==> src/rtl/ng_imem_pkg.sv <==
// Shared types and constants for the nandgame instruction memory and its loader.
package ng_imem_pkg;

    typedef enum logic [2:0] {
        HALT,
        LEN_LO,
        LEN_HI,
        DATA_LO,
        DATA_HI,
        RUN
    } state_t;

    localparam logic [15:0] NOP_WORD = 16'h0000;

endpackage

==> src/rtl/ng_imem_array.sv <==
// DEPTH x 16 instruction storage: synchronous write, asynchronous read, no reset.
module ng_imem_array
    import ng_imem_pkg::*;
#(
    parameter int DEPTH  = 256,
    parameter int ADDR_W = 8
) (
    input  logic              i_clk,
    input  logic              i_we,
    input  logic [ADDR_W-1:0] i_waddr,
    input  logic [15:0]       i_wdata,
    input  logic [ADDR_W-1:0] i_raddr,
    output logic [15:0]       o_rdata
);

    logic [15:0] r_mem [DEPTH];

    always_ff @(posedge i_clk) begin
        if (i_we) begin
            r_mem[i_waddr] <= i_wdata;
        end
    end

    assign o_rdata = r_mem[i_raddr];

endmodule

==> src/rtl/ng_imem_loader.sv <==
// Instruction memory with a byte-serial program loader; the core is held in reset
// while a program is streamed in and released once the last word lands.
module ng_imem_loader
    import ng_imem_pkg::*;
#(
    parameter int DEPTH  = 256,
    parameter int ADDR_W = 8
) (
    input  logic            i_clk,
    input  logic            i_rst,
    input  logic [15:0]     i_addr,
    output logic [15:0]     o_instruction,
    output logic            o_core_rst,
    input  logic            i_load_start,
    input  logic            i_run,
    input  logic [7:0]      i_byte_data,
    input  logic            i_byte_valid,
    output logic            o_byte_ready,
    output logic            o_busy,
    output logic            o_err,
    output logic [ADDR_W:0] o_words_loaded
);

    localparam logic [15:0]     DEPTH_16 = 16'(DEPTH);
    localparam logic [ADDR_W:0] DEPTH_W  = (ADDR_W + 1)'(DEPTH);

    state_t            r_state;
    logic [7:0]        r_len_lo;
    logic [7:0]        r_data_lo;
    logic [ADDR_W:0]   r_len;
    logic [ADDR_W:0]   r_words;
    logic [ADDR_W-1:0] r_index;
    logic              r_core_rst;
    logic              r_err;

    logic              w_load_state;
    logic              w_xfer;
    logic [15:0]       w_len;
    logic              w_we;
    logic [15:0]       w_wdata;
    logic [15:0]       w_rdata;
    logic              w_last_word;

    assign w_load_state = (r_state == LEN_LO) || (r_state == LEN_HI) ||
                          (r_state == DATA_LO) || (r_state == DATA_HI);
    assign w_xfer       = w_load_state && i_byte_valid;
    assign w_len        = {i_byte_data, r_len_lo};
    assign w_wdata      = {i_byte_data, r_data_lo};
    assign w_last_word  = ((r_words + 1'b1) == r_len);

    // A coincident load_start wins, so the byte it collides with must not be written.
    assign w_we = w_xfer && (r_state == DATA_HI) && !i_load_start;

    always_ff @(posedge i_clk or posedge i_rst) begin
        if (i_rst) begin
            r_state    <= HALT;
            r_len_lo   <= 8'h00;
            r_data_lo  <= 8'h00;
            r_len      <= '0;
            r_words    <= '0;
            r_index    <= '0;
            r_core_rst <= 1'b0;
            r_err      <= 1'b0;
        end else if (i_load_start) begin
            r_state    <= LEN_LO;
            r_words    <= '0;
            r_index    <= '0;
            r_core_rst <= 1'b0;
        end else begin
            case (r_state)
                HALT: begin
                    if (i_run) begin
                        r_state    <= RUN;
                        r_core_rst <= 1'b1;
                    end
                end
                LEN_LO: begin
                    if (w_xfer) begin
                        r_len_lo <= i_byte_data;
                        r_state  <= LEN_HI;
                    end
                end
                LEN_HI: begin
                    if (w_xfer) begin
                        if (w_len == 16'h0000) begin
                            r_state    <= RUN;
                            r_core_rst <= 1'b1;
                        end else if (w_len > DEPTH_16) begin
                            r_err   <= 1'b1;
                            r_state <= HALT;
                        end else begin
                            r_len   <= w_len[ADDR_W:0];
                            r_state <= DATA_LO;
                        end
                    end
                end
                DATA_LO: begin
                    if (w_xfer) begin
                        r_data_lo <= i_byte_data;
                        r_state   <= DATA_HI;
                    end
                end
                DATA_HI: begin
                    if (w_xfer) begin
                        r_index <= r_index + 1'b1;
                        r_words <= (r_words == DEPTH_W) ? r_words : r_words + 1'b1;
                        if (w_last_word) begin
                            r_state    <= RUN;
                            r_core_rst <= 1'b1;
                        end else begin
                            r_state <= DATA_LO;
                        end
                    end
                end
                RUN: begin
                    r_state <= RUN;
                end
                default: begin
                    r_state    <= HALT;
                    r_core_rst <= 1'b0;
                end
            endcase
        end
    end

    ng_imem_array #(
        .DEPTH  (DEPTH),
        .ADDR_W (ADDR_W)
    ) u_array (
        .i_clk   (i_clk),
        .i_we    (w_we),
        .i_waddr (r_index),
        .i_wdata (w_wdata),
        .i_raddr (i_addr[ADDR_W-1:0]),
        .o_rdata (w_rdata)
    );

    // Out-of-range fetches return a NOP rather than aliasing onto low memory.
    assign o_instruction  = (i_addr < DEPTH_16) ? w_rdata : NOP_WORD;
    assign o_core_rst     = r_core_rst;
    assign o_byte_ready   = w_load_state;
    assign o_busy         = w_load_state;
    assign o_err          = r_err;
    assign o_words_loaded = r_words;

endmodule

==> config.mk <==
export PLATFORM = ihp-sg13g2
export DESIGN_NAME = ng_imem_loader
export DESIGN_NICKNAME = d
export VERILOG_FILES = /design/src/rtl/ng_imem_pkg.sv /design/src/rtl/ng_imem_array.sv /design/src/rtl/ng_imem_loader.sv
export SDC_FILE = /design/constraint.sdc
export NUM_CORES = 2
export LEC_CHECK = 0
export BUFFER_PORTS_ARGS = -buffer_cell sg13g2_buf_2
export CORE_MARGIN = 20
export CORE_UTILIZATION = 45
export CTS_CLUSTER_SIZE = 8
export DETAILED_ROUTE_END_ITERATION = 12
export GPL_ROUTABILITY_DRIVEN = 0
export PLACE_DENSITY_LB_ADDON = 0.05
export SYNTH_ARGS = -nofsm -noshare
export SYNTH_HDL_FRONTEND = slang
export SYNTH_HIERARCHICAL = 1
export SYNTH_SLANG_ARGS = --single-unit
==> constraint.sdc <==
create_clock -name i_clk -period 2 [get_ports i_clk]
set_input_delay 0.2 -clock i_clk [delete_from_list [all_inputs] [get_ports i_clk]]
set_output_delay 0.2 -clock i_clk [all_outputs]
set_load 0.05 [all_outputs]
==> impl_metrics.ini <==
[die]
dieArea_um2 = 871000
num_tap_cells = 0
die_y_um = 933
rows = 235
initial_core_util_pct = 45.3
die_w_um = 933
core_area_um2 = 793000
ioPinCount = 58

[sta]
slew-limit-headroom_pct = 61.9
setup_slack_ns = -1.59
rsz0062_at_grt = yes
min_period_over_period_pct = 179
drv_fanout = 8
whs_ns = 0.298
setup_viol = 17
tightest_slew_ns = 0.954
period_needed_ns = 3.59
clock-skew-final_ns = 0.0254
fmax_mhz = 279
hold_viol = 0
final-max-slew-violation-count = 0

[grt]
grt_pass1_wl_mm = 1180
grt_pass1_vias = 129000
grt_max_degree = 17
grt_overflow = 0
antenna_found_initial = 34
grt_usage_pct = 12.4

[clock_tree]
clockRootBuffer = buf_16
cts_tree = done
cts.sinks = 4143
clk_pin_slew_ns = 0.02
clock_path_buffers = 5
clock_latency_ns = 0.58
cts_buffers = 715
cts.htree.levels = 7

[power]
p_comb_share_pct = 7.5
p_sw_w = 0.0367
p_leak_nw = 25000
swShare_pct = 17.7
p_clk_share_pct = 38.1
pwr-share-seq_pct = 54.4
internal-power_w = 0.171
max-vdd-ir-drop_mv = 36.4
power_density_nw_per_um2 = 457

[status]
status = finished with violations
failed_checks = max-fanout violations, negative setup slack

[yosys]
ys.flop_type = dfrbpq_1
synth_cells = 12600
synth_comb_area_leader = multiplexers
syn_avg_cell_area_um2 = 28.5
yosysSeqAreaShare_pct = 56.5
muxShareOfSynthArea_pct = 33.3
syn_area_um2 = 359000
synth_xor_area_share_pct = 0.0687
ys_types = 40
synth_compound_area_share_pct = 1.47
synth-simple-area-share_pct = 2.28
ys_seq_elements = 4143
yosysWarnings = 4

[placement]
hpwl_mm = 667
dp_slack_ns = -1.56
port_buffers = 57

[drt]
vias = 117000
ant_nets = 0
drtIter0Drc = 5335
drt-wirelength-per-cell_um = 43.9
finalWirelength_mm = 861
drcViolationCount = 0
routed_via_density = 5.99
firstDrtPassIters = 5

[critical_path]
path_max_fanout = 8
start_kind = primary input
arrival_ns = 3.39
worstPathRequired_ns = 1.80
rr_startpoint = u_array/r_mem[122][0]
worstSetupPathType = primary input to output port
endpoint = o_instruction[4]
cpPeakStageDelay_ns = 0.70
r2r-end = u_array/r_mem[122][0]
critPathTopFamily = simple AND/OR/NAND/NOR gates
end_kind = output port
cp_num_buf_inv = 8
crit_chain = buf_2, buf_16, buf_16, buf_1, buf_8, buf_2, mux2_1, a221oi_1, o21ai_1, and3_1, mux4_1, nand2_1, nand4_1, buf_4, and2_2, buf_8
cp.depth = 16
worstRegToRegCells = 39
crit_slowest_cell = nand4_1
reg2reg_slack_ns = -1.16
critPathLaunch = i_addr[2]

[hold_path]
hold_depth = 2
hold_class = flop to flop

[finish]
fillers = 38200
seqCellArea_um2 = 203000
num-nets-final = 19600
drive_gt1_share_pct = 15.8
area_delta_synth_final_pct = 26.6
multi_input_area_um2 = 134000

[run]
drv_cap = 0
[area by class of cell]
class | count | share of cell area, %
clock buffers | 721 | 7.19
clock inverters | 1 | 0.00120
tie cells | 4096 | 6.54
repair buffers | 3676 | 12.1
inverters | 30 | 0.0375
flip-flops and latches | 4143 | 44.6
multi-input cells | 6918 | 29.5
diodes | 16 | 0.0192
[cells in the mapped netlist (93+ instances only)]
cell      count  share of area [%]
o21ai_1     177               0.45
buf_8       437                2.9
mux2_1     4392                 22
buf_2        93               0.23
buf_4       405                1.6
a221oi_1    117               0.47
nor2_1      317               0.64
dfrbpq_1   4143                 57
buf_1       510                1.0
nand2b_1    157               0.40
nand2_1     207               0.42
mux4_1     1047                 11
[kinds of logic (layout without fill, tap and decap cells)]
family          count (synthesis)  after routing
compound gates                486            486
xor+xnor                       17             17
buf+inv                      1518           4428
flops                        4143           4143
mux                          5439           5439
other cells                     1           4112
simple gates                  976            976
[worst min-delay path, cell delays in order, from the launching register on]
cell,delay (ns)
dfrbpq_1,0.18
nand2_1,0.04
o21ai_1,0.04
[power by group through the flow]
stage | Combinational, W | Clock, W | Sequential, W
finish | 0.0155 | 0.0792 | 0.113
global route | 0.0168 | 0.0826 | 0.113
CTS | 0.0155 | 0.0795 | 0.113
detailed placement | 0.0155 | 0 | 0.114
global placement | 0.0154 | 0 | 0.114
floorplan | 0.00825 | 0 | 0.114
[worst min path at each step]
stage | startpoint | endpoint | slack (ns)
after floorplan | r_data_lo[6] | r_data_lo[6] | 0.26
after global placement | r_len_lo[6] | r_len_lo[6] | 0.29
after detailed placement | r_len_lo[6] | r_len_lo[6] | 0.29
after CTS | i_load_start | o_words_loaded[6] | 0.08
after global routing | i_load_start | o_words_loaded[6] | 0.14
final | r_len_lo[6] | r_len_lo[6] | 0.30
[per-layer routing]
layer / wire, µm / vias up / track usage [%] / part of all wire (%)
Metal1: - / 60800 / - / -
Metal4: 19200 / 65 / 0.364 / 2.2
Metal2: 426000 / 54900 / 27.6 / 50
Metal3: 413000 / 1643 / 22.0 / 48
Metal5: 2810 / - / 0.0965 / 0.33
[timing repair]
| action | CTS | global route |
|---|---|---|
| hold endpoints to repair | 104 | 0 |
| resized for setup | 228 | 289 |
| endpoints found under the setup margin | 1110 | 1674 |
| pin swaps | 69 | 68 |
| setup buffers | 35 | 109 |
| hold buffers | 18 | 0 |
[stage by stage]
step,instance area [µm²],setup TNS [ns],utilization (%),total power (W),cells
global placement,417000,-62.66,52.6,0.129,18700
detailed placement,417000,-54.24,52.6,0.129,18700
global route,455000,-39.19,57.3,0.212,19600
CTS,452000,-17.86,56.9,0.208,19500
floorplan,389000,0,-,0.122,16700
finish,455000,-16.61,57.3,0.208,19600
[flip-flops by register name, summed over array words and instances (netlist names), 3 cells and up]
name / cells
o_words_loaded: 9
r_len: 9
r_state: 3
r_len_lo: 8
u_array/r_mem: 4096
r_index: 8
r_data_lo: 8
[layout by cell type, fill, tap and decap left out, types with 223 or more instances in the layout]
cell / Yosys / final
dfrbpq_1: 4143 / 4122
mux2_1: 4392 / 4384
buf_2: 93 / 634
tiehi: 1 / 4096
buf_16: 43 / 1013
buf_1: 510 / 1522
buf_8: 437 / 785
mux4_1: 1047 / 1047
nor2_1: 317 / 223
buf_4: 405 / 425
No activity file was read; power rests on OpenSTA's default activity.
